<file path="src/rtl/ccw_seq.sv">
// ccw_seq: channel command word sequencer. It moves one CCW's worth of 36-bit words
// between a channel port and memory through a DEPTH-entry buffer.
// Optional build macro CCW_ZERO_FILL_EN adds ccw_zero_fill_h: when it is set at load
// with chan_to_mem=1, memory writes carry zeros while channel words are still consumed.
module ccw_seq #(
    parameter int unsigned ADR_W = 22,
    parameter int unsigned WC_W  = 11,
    parameter int unsigned DEPTH = 4
) (
    input  logic                    clk_ccw_h,
    input  logic                    ch_mr_reset_l,
    input  logic                    ccw_load_h,
    input  logic [WC_W-1:0]         ccw_wc_h,
    input  logic [ADR_W-1:0]        ccw_adr_h,
    input  logic                    ccw_chan_to_mem_h,
`ifdef CCW_ZERO_FILL_EN
    input  logic                    ccw_zero_fill_h,
`endif
    input  logic                    chan_in_vld_h,
    output logic                    chan_in_rdy_h,
    input  logic [35:0]             chan_in_d_h,
    output logic                    chan_out_vld_h,
    input  logic                    chan_out_rdy_h,
    output logic [35:0]             chan_out_d_h,
    output logic                    mem_req_h,
    output logic                    mem_wr_h,
    output logic [ADR_W-1:0]        mem_adr_h,
    output logic [35:0]             mem_wd_h,
    input  logic                    mem_ack_h,
    input  logic [35:0]             mem_rd_h,
    output logic                    ccw_busy_h,
    output logic                    ccwf_req_h,
    output logic [$clog2(DEPTH):0]  buf_cnt_h
);

    localparam int unsigned PW = $clog2(DEPTH);
    localparam int unsigned CW = PW + 1;

    typedef enum logic [1:0] {StIdle, StXfer, StDrain, StFetch} state_e;

    state_e           state_q, state_d;
    logic [ADR_W-1:0] adr_q;
    logic [WC_W-1:0]  mcnt_q;
    logic [WC_W-1:0]  ccnt_q;
    logic             dir_q;
    logic             req_q, req_d;
    logic [PW-1:0]    wr_ptr_q, rd_ptr_q;
    logic [CW-1:0]    cnt_q, cnt_d;
    logic [35:0]      buf_q [DEPTH];

    logic        active, load_ok, full, empty, ack;
    logic        push, pop, req_raise, ccnt_dec, zf_act;
    logic [35:0] head, push_data;

    assign active  = (state_q == StXfer) || (state_q == StDrain);
    assign load_ok = ccw_load_h && ((state_q == StIdle) || (state_q == StFetch));
    assign full    = (cnt_q == CW'(DEPTH));
    assign empty   = (cnt_q == '0);
    // An ack with nothing outstanding (e.g. right after reset) is ignored.
    assign ack     = req_q && mem_ack_h;
    assign head    = buf_q[rd_ptr_q];

`ifdef CCW_ZERO_FILL_EN
    logic zf_q;

    // Zero-fill mode is captured with the CCW and only matters for writes.
    always_ff @(posedge clk_ccw_h or negedge ch_mr_reset_l) begin
        if (!ch_mr_reset_l) begin
            zf_q <= 1'b0;
        end else if (load_ok) begin
            zf_q <= ccw_zero_fill_h;
        end
    end

    assign zf_act = zf_q && dir_q;
`else
    assign zf_act = 1'b0;
`endif

    // Buffer push/pop sources depend on direction; memory side always uses the ack.
    always_comb begin
        push      = dir_q ? (chan_in_vld_h && chan_in_rdy_h) : ack;
        push_data = dir_q ? chan_in_d_h : mem_rd_h;
        pop       = dir_q ? ack : (chan_out_vld_h && chan_out_rdy_h);
        ccnt_dec  = dir_q ? push : pop;
        // Only raise a request when the buffer can supply (write) or absorb (read) a word.
        req_raise = active && !req_q && (mcnt_q != '0) && (dir_q ? !empty : !full);
        // Drop for one cycle after each ack, then re-evaluate.
        req_d     = req_q ? !ack : req_raise;
        cnt_d     = cnt_q;
        case ({push, pop})
            2'b10:   cnt_d = cnt_q + CW'(1);
            2'b01:   cnt_d = cnt_q - CW'(1);
            default: cnt_d = cnt_q;
        endcase
    end

    // Data buffer storage and pointers; pointers wrap naturally since DEPTH is a power of 2.
    always_ff @(posedge clk_ccw_h or negedge ch_mr_reset_l) begin
        if (!ch_mr_reset_l) begin
            wr_ptr_q <= '0;
            rd_ptr_q <= '0;
            cnt_q    <= '0;
            for (int unsigned i = 0; i < DEPTH; i++) begin
                buf_q[i] <= '0;
            end
        end else begin
            if (push) begin
                buf_q[wr_ptr_q] <= push_data;
                wr_ptr_q        <= wr_ptr_q + PW'(1);
            end
            if (pop) begin
                rd_ptr_q <= rd_ptr_q + PW'(1);
            end
            cnt_q <= cnt_d;
        end
    end

    // CCW registers: address, memory/channel counts, direction and request flag.
    always_ff @(posedge clk_ccw_h or negedge ch_mr_reset_l) begin
        if (!ch_mr_reset_l) begin
            adr_q  <= '0;
            mcnt_q <= '0;
            ccnt_q <= '0;
            dir_q  <= 1'b0;
            req_q  <= 1'b0;
        end else begin
            req_q <= req_d;
            if (load_ok) begin
                adr_q  <= ccw_adr_h;
                mcnt_q <= ccw_wc_h;
                ccnt_q <= ccw_wc_h;
                dir_q  <= ccw_chan_to_mem_h;
            end else begin
                if (ack) begin
                    adr_q  <= adr_q + ADR_W'(1);
                    mcnt_q <= mcnt_q - WC_W'(1);
                end
                if (ccnt_dec) begin
                    ccnt_q <= ccnt_q - WC_W'(1);
                end
            end
        end
    end

    // FSM state register.
    always_ff @(posedge clk_ccw_h or negedge ch_mr_reset_l) begin
        if (!ch_mr_reset_l) begin
            state_q <= StIdle;
        end else begin
            state_q <= state_d;
        end
    end

    // FSM next state: finish once memory side is done and the buffer has emptied.
    always_comb begin
        state_d = state_q;
        unique case (state_q)
            StIdle, StFetch: begin
                if (ccw_load_h) begin
                    state_d = (ccw_wc_h != '0) ? StXfer : StFetch;
                end
            end
            StXfer: begin
                if (mcnt_q == '0) begin
                    if (!empty) begin
                        state_d = StDrain;
                    end else if (ccnt_q == '0) begin
                        state_d = StFetch;
                    end
                end
            end
            StDrain: begin
                if (empty && (ccnt_q == '0)) begin
                    state_d = StFetch;
                end
            end
            default: state_d = StIdle;
        endcase
    end

    // FSM outputs: everything is forced low in IDLE.
    always_comb begin
        chan_in_rdy_h  = 1'b0;
        chan_out_vld_h = 1'b0;
        chan_out_d_h   = '0;
        mem_req_h      = 1'b0;
        mem_wr_h       = 1'b0;
        mem_adr_h      = '0;
        mem_wd_h       = '0;
        ccw_busy_h     = active;
        ccwf_req_h     = (state_q == StFetch);
        buf_cnt_h      = cnt_q;
        if (state_q != StIdle) begin
            chan_in_rdy_h  = active && dir_q && !full && (ccnt_q != '0);
            chan_out_vld_h = active && !dir_q && !empty;
            chan_out_d_h   = head;
            mem_req_h      = req_q;
            mem_wr_h       = req_q && dir_q;
            mem_adr_h      = adr_q;
            mem_wd_h       = zf_act ? 36'b0 : head;
        end
    end

endmodule

</file>
<file path="config.mk">
export PLATFORM = asap7
export DESIGN_NAME = ccw_seq
export DESIGN_NICKNAME = d
export VERILOG_FILES = /design/src/rtl/ccw_seq.sv
export SDC_FILE = /design/constraint.sdc
export NUM_CORES = 1
export LEC_CHECK = 0
export BUFFER_PORTS_ARGS = -buffer_cell BUFx2_ASAP7_75t_R
export CAP_MARGIN = 20
export CORE_MARGIN = 2
export CORE_UTILIZATION = 52
export CORNER = TC
export CTS_CLUSTER_DIAMETER = 10
export CTS_CLUSTER_SIZE = 24
export DETAILED_ROUTE_END_ITERATION = 6
export PLACE_DENSITY = 0.79
export SLEW_MARGIN = 20
export SYNTH_ARGS = -nofsm -noshare
export SYNTH_HDL_FRONTEND = slang
export SYNTH_SLANG_ARGS = --single-unit
</file>
<file path="constraint.sdc">
# times in ps, capacitances in fF
create_clock -name clk_ccw_h -period 320 [get_ports clk_ccw_h]
set_clock_uncertainty 10 [all_clocks]
set_input_delay 16 -clock clk_ccw_h [delete_from_list [all_inputs] [get_ports clk_ccw_h]]
set_output_delay 16 -clock clk_ccw_h [all_outputs]
set_load 5 [all_outputs]
</file>
[After elaboration in Yosys (flattened, before gate mapping)]
Cells that the tools add are included.
Cells by class
  add/sub/neg operators: 7
  magnitude comparators: 3
  equal/unequal tests: 10
  mux-type cells: 32
  bitwise gates (word level): 2
  reductions and logical operators: 35
Operator list (count)
  two-way mux 36 bit: 5
  bitwise mux 144 bit: 1
  binary-select mux 36 bit (select 2 bit): 1
  demux 36 bit (select 2 bit): 1
  two-way mux 22 bit: 3
  two-way mux 11 bit: 4
  nonzero test 11 bit: 3
  adder 22 x 1 -> 22 bit, second input constant: 1
  logical NOT 11 bit: 2
  subtractor 11 x 1 -> 11 bit, second input constant: 2
  logical AND 1 bit: 15
  two-way mux 2 bit: 6
  two-way mux 1 bit: 9
  nonzero test 2 bit: 4
  equality test 2 bit, second input constant: 3
  >= comparator 3 bit, second input constant: 2
  inverter 2 -> 3 bit: 2
  one-hot mux 2 bit (3 select lines): 1
  one-hot mux 3 bit (2 select lines): 1
  logical NOT 1 bit: 5
  adder 2 x 1 -> 2 bit, second input constant: 2
  equality test 2 x 1 -> 1 bit, second input constant: 2
  inequality test 2 x 1 -> 1 bit, second input constant: 2
  AND reduction 4 bit: 1
  10 further kinds: 11
Storage, ports and cells
  register bits after elaboration: 199
  bits of input ports: 112
  output and inout bits: 103

[Longest topological paths before layout]
Gate-level depths: netlist (run 1).
  word-level depth: 11
  mapped depth: 10
  mapped depth without buffers: 7

[Worst setup path after synthesis (run 1)]
OpenSTA, ideal clock, no wires.
  path kind: reg-to-reg
  start: register state_q[0]
  end: register buf_q[24] in the netlist's numbering
  setup time: 18.9 ps
  data arrival time: 322.4 ps
  path slack: -31.2 ps
  cell stages (with the launch flop): 11
  buffers on the path: 3
  cell sequence: DFFASRHQNx1 BUFx6f XNOR2x1 INVx3 NAND2x1 OA33x2 OR3x1 BUFx3 BUFx2 NAND2x1 OA21x2
On the way
  longest elaborated chain between the ends: 8
  elaborated cells between the ends (all ways): 10
  classes of those cells: eq/ne (2); mux (2); reduce/logical (6)
RTL lines
  start, declared: line 41  | state_e state_q, state_d;
  start signal, assigned: line 149  | state_q <= StIdle;
  start signal, assigned: line 151  | state_q <= state_d;
  equality test 2 x 1 -> 1 bit / equality test 2 bit (equally long branches): line 55  | assign active = (state_q == StXfer) || (state_q == StDrain);
  logical OR 1 bit (*): line 55
  named net ccw_busy_h: line 31  | output logic ccw_busy_h,
  logical AND 1 bit (*) (3 in series): line 195  | chan_in_rdy_h = active && dir_q && !full && (ccnt_q != '0);
  two-way mux 1 bit (*): line 194  | if (state_q != StIdle) begin
  logical AND 1 bit (*): line 82  | push = dir_q ? (chan_in_vld_h && chan_in_rdy_h) : ack;
  two-way mux 1 bit (*): line 82
  end signal, assigned by index: line 109  | buf_q[wr_ptr_q] <= push_data;
  end, declared: line 49  | logic [35:0] buf_q [DEPTH];
The timed path passes the listed nets; every way through them passes the cells marked *.
A chain may end at the register's enable or synchronous reset.

[Worst setup path in the final report (run 1)]
  start: register state_q[0]
  end: register buf_q[105] in the netlist's numbering
On the way
  longest elaborated chain between the ends: 8
  elaborated cells between the ends (all ways): 10
  classes of those cells: eq/ne (2); mux (2); reduce/logical (6)
RTL lines (line)
  equality test 2 x 1 -> 1 bit / equality test 2 bit (equally long branches): 55
  logical OR 1 bit: 55
  logical AND 1 bit (3 in series): 195
  two-way mux 1 bit (*): 194
  logical AND 1 bit (*): 82
  two-way mux 1 bit (*): 82
Mark *: on every way between the ends. The rest lies on a longest branch, timed or not.

==> impl_metrics.env, run 1 <==
export IMPL_r2r_slack_ps=-32
export IMPL_drv_slew=0
export IMPL_final_hold_viol_count=0
export IMPL_io_buffer_count=214
export IMPL_syn_avg_cell_area_sq_um=0.1391
export IMPL_cts_sinks=199
export IMPL_setup_viol=219
export IMPL_final_area_sq_um=244.4
export IMPL_status="finished with violations"
export IMPL_cp_end_kind="register"
export IMPL_wire_per_inst_microns=2.548
export IMPL_synth_top_cell_by_area="DFFASRHQNx1"
export IMPL_slew_headroom_pct=47.58
export IMPL_tns_ps=-4123
export IMPL_holdPathEnd="adr_q[14]"
export IMPL_syn_cell_area_sq_um=167.9
export IMPL_final_core_util_pct=77.90
export IMPL_grt_overflow=0
export IMPL_die_w_microns=21.97
export IMPL_cp_cell_sequence="XNOR2x1 -> INVx3 -> NAND2x1 -> OA33x2 -> OR3x2 -> BUFx6f -> BUFx12f -> NAND2x2 -> OA21x2"
export IMPL_drtAntennaViolNets=0
export IMPL_cts_made_buffers=17
export IMPL_dp_hpwl_microns=2817
export IMPL_fp_dieH_microns=21.97
export IMPL_grt_max_degree=63
export IMPL_ys_flop_type="DFFASRHQNx1"
export IMPL_drtPass1Iterations=4
export IMPL_fmax_ghz=2.841
export IMPL_final_nets=2063
export IMPL_yosys_top_cells_area="DFFASRHQNx1 45%, NAND2x1 12%, OA21x2 11%, OA211x2 5.1%, BUFx2 4.7%"
export IMPL_htreeDepth=4
export IMPL_grt_pass1_wl_microns=7427
export IMPL_clk_pin_slew_worst_paths_ps=18
export IMPL_synthArstFlopShare_pct=100.0
export IMPL_dieArea_sq_um=482.5
export IMPL_reg2regPathDepth=9
export IMPL_dp_slack_ps=-6.450
export IMPL_grt_pass1_vias=13780
export IMPL_power_density_nw_per_um2=27260
export IMPL_synth_most_common_cell="NAND2x1"
export IMPL_fp_row_count=65
export IMPL_slowest_stage="DFFASRHQNx1"
export IMPL_dpl_cell_area_sq_um=197.6
export IMPL_cts_max_path_buffers=2
export IMPL_fin_crit_ps=352.0
export IMPL_syn_to_final_growth_pct=45.58
export IMPL_worstMarginPinSlew_ps=167.8
export IMPL_timing_final_crit_share_pct=110.0
export IMPL_power_leakage_nw=202.8
export IMPL_via_count=15200
export IMPL_yosys_warnings=1
export IMPL_drcViolationCount=0
export IMPL_start_kind="register"
export IMPL_drive_gt1_share_pct=59.47
export IMPL_synth_distinct_cells=33
export IMPL_path_class="register to register"
export IMPL_num_antenna_cells=0
export IMPL_synth_top_cells_by_count="224 x NAND2x1, 199 x DFFASRHQNx1, 183 x OA21x2"
export IMPL_detail_route_iter0_violations=343
export IMPL_fin_ws_ps=-31.98
export IMPL_core_sq_um=313.7
export IMPL_drv_cap=0
export IMPL_min_path_type="input pin to register"
export IMPL_rr_endpoint="buf_q[105]"
export IMPL_rsz0062_at_grt="yes"
export IMPL_dp_cells=1712
export IMPL_yosys_area_top_type_share_pct=44.94
export IMPL_cts_tree="done"
export IMPL_vdd_drop_max_v=0.008927
export IMPL_critical_path_top_delay_family="simple AND/OR/NAND/NOR gates"
export IMPL_hold_start="ccw_adr_h[14]"
export IMPL_whs_path_depth=6
export IMPL_yosysSeqAreaShare_pct=44.94
export IMPL_grt_usage_pct=11.93
export IMPL_wl_microns=5335
export IMPL_initial_core_util_pct=53.51
export IMPL_critPathMaxStageDelay_ps=68
export IMPL_via_per_inst=7.257
export IMPL_insertion_delay_ps=90
export IMPL_finalNonFillerCells=2094
export IMPL_cts_root_buf="BUFx4"
export IMPL_r2r_start="state_q[0]"
export IMPL_critical_path_required_ps=377
export IMPL_timing_critical_path_from="state_q[0]"
export IMPL_cp_arrival_ps=409
export IMPL_ioPinCount=215
export IMPL_violations="negative setup slack"
export IMPL_synth_ff_latch_count=199
export IMPL_crit_fanout=8
export IMPL_place_gp_congestion=0.5718
export IMPL_syn_inst=1207
export IMPL_worst_path_buf_inv=3
[flip-flops by register name, summed over array words and instances (netlist names)]
name,flops
adr_q,22
buf_cnt_h,3
buf_q,144
ccnt_q,11
dir_q,1
mcnt_q,11
rd_ptr_q,2
req_q,1
state_q,2
wr_ptr_q,2
[area by class of cell]
| type | instances | area (sq um) |
|---|---|---|
| Inverter | 88 | 3.893 |
| Clock inverter | 7 | 0.8602 |
| Multi-Input combinational cell | 797 | 86.69 |
| Tie cell | 199 | 8.704 |
| Tap cell | 130 | 3.791 |
| Clock buffer | 25 | 4.680 |
| Sequential cell | 199 | 75.44 |
| Fill cell | 1172 | 69.31 |
| Timing Repair Buffer | 649 | 60.32 |
[per-layer routing]
layer	global-route usage [%]	routed length, microns
M2	23.92	1464
M7	0	7
M5	2.979	209
M4	4.841	844
M3	26.09	2799
M6	0	9
[cell families (layout without fill, tap and decap cells)]
group	Yosys count	in the layout	synth area share (%)
flip-flops	199	199	44.94
buffers and inverters	210	769	7.835
AO/OA/AOI/OAI	355	355	22.00
XOR/XNOR	38	38	3.639
AND/OR/NAND/NOR	404	404	21.56
other	1	199	0.02606
[layout by cell type (no fill, tap or decap), drive strengths merged, types with 4 or more instances in the layout]
cell / Yosys / routed
DFFASRHQN: 199 / 199
AO32: 4 / 4
INV: 88 / 94
AND4: 9 / 9
AND3: 43 / 43
OA21: 183 / 183
NOR2: 25 / 25
OA211: 74 / 74
BUF: 122 / 674
XNOR2: 23 / 23
AND2: 52 / 52
XOR2: 15 / 15
AOI211: 5 / 5
OR5: 5 / 5
AO21: 77 / 77
OR3: 22 / 22
OAI21: 5 / 5
OR4: 9 / 9
TIEHI: 1 / 199
OR2: 8 / 8
NAND2: 224 / 224
[stage by stage]
step / power, W / hold slack (ps)
floorplan: 0.004534 / -15.16
global placement: 0.005063 / 27.62
detailed placement: 0.005105 / 26.63
CTS: 0.006319 / 0.1154
global route: 0.006821 / 1.426
finish: 0.006662 / 1.276
[how the worst max path moves through the flow]
stage | to | cells after the start
floorplan | ccnt_q[3] | 10
global placement | buf_q[18] | 8
detailed placement | buf_q[19] | 8
CTS | mem_wd_h[23] | 6
global route | chan_out_d_h[24] | 6
finish | buf_q[105] | 9
[timing repair]
item	in CTS	in global routing
endpoints found under the hold margin	275	7
hold buffers	279	5
endpoints found under the setup margin	223	255
setup buffers	11	29
pin swaps	12	14
gates cloned	22	8
[tightest hold or removal path, stage by stage]
cell and delay (ps):
BUFx2 15, BUFx2 17, BUFx2 17, AND3x1 14, BUFx2 17, AO21x1 17
[where the power goes]
part	internal, W	switching, W	total (W)	leakage (nW)
Sequential	0.00132	0.000405	0.00172	36.5
Clock	0.000309	0.000276	0.000585	7.65
Combinational	0.00227	0.00208	0.00435	159
Total	0.00390	0.00277	0.00666	203
Note: power is estimated with default switching activity, not from simulation.
==> inputs of run 2 (changes only) <==
ABC_AREA = 1   (was not set)
CORE_UTILIZATION = 53   (was 52)
PLACE_DENSITY = 0.8   (was 0.79)
==> run 2 against run 1 <==
The run still ends with negative setup slack unresolved. Global-route usage grew 0.67 points. Worst hold slack better by 1.4 ps. Power rose by 3.7%. Critical path depth down 2. Combinational power is 11% higher. Sequential cell count did not move. Critical endpoint is now mem_wd_h[35]. Largest cell class unchanged.
==> impl_metrics.env, run 2 <==
export IMPL_status="finished with violations"
export IMPL_violations="negative setup slack"
export IMPL_power_frac_seq_pct=22.3
export IMPL_power_leakage_nw=189.9
export IMPL_yosys_area_top_type_share_pct=42.94
export IMPL_pwr_share_comb_pct=69.5
export IMPL_power_density_nw_per_um2=27780
export IMPL_htreeDepth=4
export IMPL_final_core_util_pct=76.94
export IMPL_cts_sinks=199
export IMPL_via_per_inst=7.504
export IMPL_io_buffer_count=214
export IMPL_cts_tree="done"
export IMPL_num_antenna_cells=0
export IMPL_cp_arrival_ps=322
export IMPL_path_class="register to primary output"
export IMPL_insertion_delay_ps=90
export IMPL_fillCellCount=1258
export IMPL_fp_row_count=66
export IMPL_reg2regPathDepth=11
export IMPL_initial_core_util_pct=54.34
export IMPL_dieArea_sq_um=493.1
export IMPL_start_kind="register"
export IMPL_ff_latch_area_sq_um=75.44
export IMPL_grt_usage_pct=12.60
export IMPL_syn_avg_cell_area_sq_um=0.1404
export IMPL_rsz0062_at_grt="yes"
export IMPL_clk_pin_slew_worst_paths_ps=20
export IMPL_drv_slew=0
export IMPL_grt_max_degree=67
export IMPL_drive_gt1_share_pct=40.97
export IMPL_via_count=16520
export IMPL_ys_flop_type="DFFASRHQNx1"
export IMPL_drtAntennaViolNets=0
export IMPL_detail_route_iter0_violations=456
export IMPL_drv_cap=0
export IMPL_synthArstFlopShare_pct=100.0
export IMPL_whs_path_depth=6
export IMPL_dp_hpwl_microns=3161
export IMPL_top_register="buf_q"
export IMPL_setup_viol=228
export IMPL_largest_register_ffs=144
export IMPL_syn_to_final_growth_pct=41.59
export IMPL_fmax_ghz=2.876
export IMPL_synth_distinct_cells=36
export IMPL_fin_ws_ps=-27.75
export IMPL_grt_overflow=0
export IMPL_sw_frac_of_total_pct=46.97
export IMPL_min_path_type="input pin to register"
export IMPL_critical_path_required_ps=294
export IMPL_r2r_start="state_q[1]"
export IMPL_ioPinCount=215
export IMPL_whs_ps=2.709
export IMPL_grt_pass1_wl_microns=7991
export IMPL_cts_made_buffers=17
export IMPL_final_nets=2169
export IMPL_crit_fanout=16
export IMPL_drcViolationCount=0
export IMPL_timing_final_crit_share_pct=108.7
export IMPL_fp_dieH_microns=22.21
export IMPL_synth_most_common_cell="AO21x1"
export IMPL_multi_input_area_sq_um=87.71
export IMPL_worstMarginPinSlew_ps=189.5
export IMPL_p_int_w=0.003665
export IMPL_cts_max_path_buffers=2
export IMPL_final_cell_mix="464 x BUFx2, 323 x AO21x1, 199 x DFFASRHQNx1, 199 x TIEHIx1, 174 x OAI21x1"
export IMPL_p_sw_w=0.003246
export IMPL_clock_power_share_pct=8.2
export IMPL_syn_cell_area_sq_um=175.7
export IMPL_place_gp_congestion=0.5663
export IMPL_fin_crit_ps=347.8
export IMPL_grt_pass1_vias=14780
export IMPL_top_regs="buf_q: 144 flops, adr_q: 22 flops"
export IMPL_yosys_top_cells_area="DFFASRHQNx1 43%, AO21x1 16%, OAI21x1 12%, AOI21x1 6.0%, BUFx2 4.7%"
export IMPL_synth_ff_latch_count=199
export IMPL_final_hold_viol_count=0
export IMPL_syn_inst=1251
export IMPL_cp_end_kind="primary output"
export IMPL_tns_ps=-4283
export IMPL_core_sq_um=323.3
export IMPL_slew_headroom_pct=40.77
export IMPL_yosysSeqAreaShare_pct=42.94
export IMPL_timing_critical_path_from="rd_ptr_q[1]"
export IMPL_cts_root_buf="BUFx4"
export IMPL_yosys_warnings=1
export IMPL_hold_start="chan_in_d_h[1]"
export IMPL_vdd_drop_max_v=0.01025
export IMPL_synth_top_cells_by_count="323 x AO21x1, 199 x DFFASRHQNx1, 174 x OAI21x1"
export IMPL_wl_microns=5599
export IMPL_drtPass1Iterations=4
export IMPL_die_w_microns=22.21
export IMPL_layout_commonest_cell="BUFx2"
export IMPL_synth_top_cell_by_area="DFFASRHQNx1"
export IMPL_wire_per_inst_microns=2.543
==> run 2: changes by cell type after synthesis, moves of 9 or more <==
cell     before  now
OA211x2      74    0
NAND2x1     224   39
OAI21x1       5  174
XNOR2x2      22    4
OR3x1        22    6
AND3x1       43   24
INVx1        87   68
OA21x2      183    1
AOI21x1       2   90
NOR2x1       25   69
AO21x1       77  323
AO32x1        4   13
==> run 2: metal layers <==
metal	vias to the layer above	track usage, %	wire length, microns
M5	6	3.011	238
M1	5695	-	-
M3	1785	27.93	2941
M4	230	3.977	883
M7	-	0	4
M6	2	0	5
M2	8805	26.08	1526
==> run 2: critical path: stages, from the launching register on <==
cell and delay [ps]:
DFFASRHQNx1 64, BUFx6f 27, INVx8 12, BUFx12f 22
AO21x1 25, AO21x1 27, AOI21x1 19, BUFx3 29
==> run 2: worst paths after layout <==
check                          endpoint  slack [ps]
min                          buf_q[109]           3
max                        mem_wd_h[35]         -28
min reg2reg                  ccnt_q[10]          56
max reg2reg                  buf_q[108]         -27
min in group asynchronous     buf_q[48]           9
max in group asynchronous     buf_q[96]         230
==> run 2: area by class of cell <==
class	count	share of cell area, %
timing repair buffer	716	25.68
timing repair inverter	1	0.02344
tap	132	1.547
inverter	70	1.325
multi-input combinational	853	35.26
tie	199	3.499
clock inverter	13	0.8850
clock buffer	19	1.454
sequential	199	30.32
==> run 2: power groups by stage <==
stage               sequential [W]  clock, W  combinational [W]
floorplan                  0.00151         0            0.00325
global placement           0.00154         0            0.00385
detailed placement         0.00154         0            0.00389
CTS                        0.00152  0.000561            0.00443
global route               0.00156  0.000580            0.00495
finish                     0.00154  0.000564            0.00481
==> run 2: logic make-up after synthesis <==
kind of cell | count (synthesis) | synth area share [%]
AOI/OAI and AO/OA | 620 | 36.10
DFF | 199 | 42.94
buffers and inverters | 200 | 7.710
and+or+nand+nor | 206 | 10.94
xor gates and xnor gates | 25 | 2.290
other | 1 | 0.02490
==> run 2: timing repair <==
item | in CTS | in global routing
setup buffers | 22 | 39
hold endpoints to repair | 395 | 2
setup endpoints to repair | 97 | 275
hold buffers | 344 | 1
gates resized for setup | 146 | 112
pin swaps | 17 | 31
gates cloned | 7 | 20
==> run 2: through the flow <==
stage,power [W],instance area (sq um),cells,worst slack [ps]
after detailed placement,0.005434,202.1,1744,2.557
after CTS,0.006510,239.8,2148,-18.67
after floorplan,0.004761,184.7,1449,-7.858
final,0.006911,248.8,2202,-27.75
after global placement,0.005386,202.1,1744,5.047
after global routing,0.007090,248.8,2202,-34.88
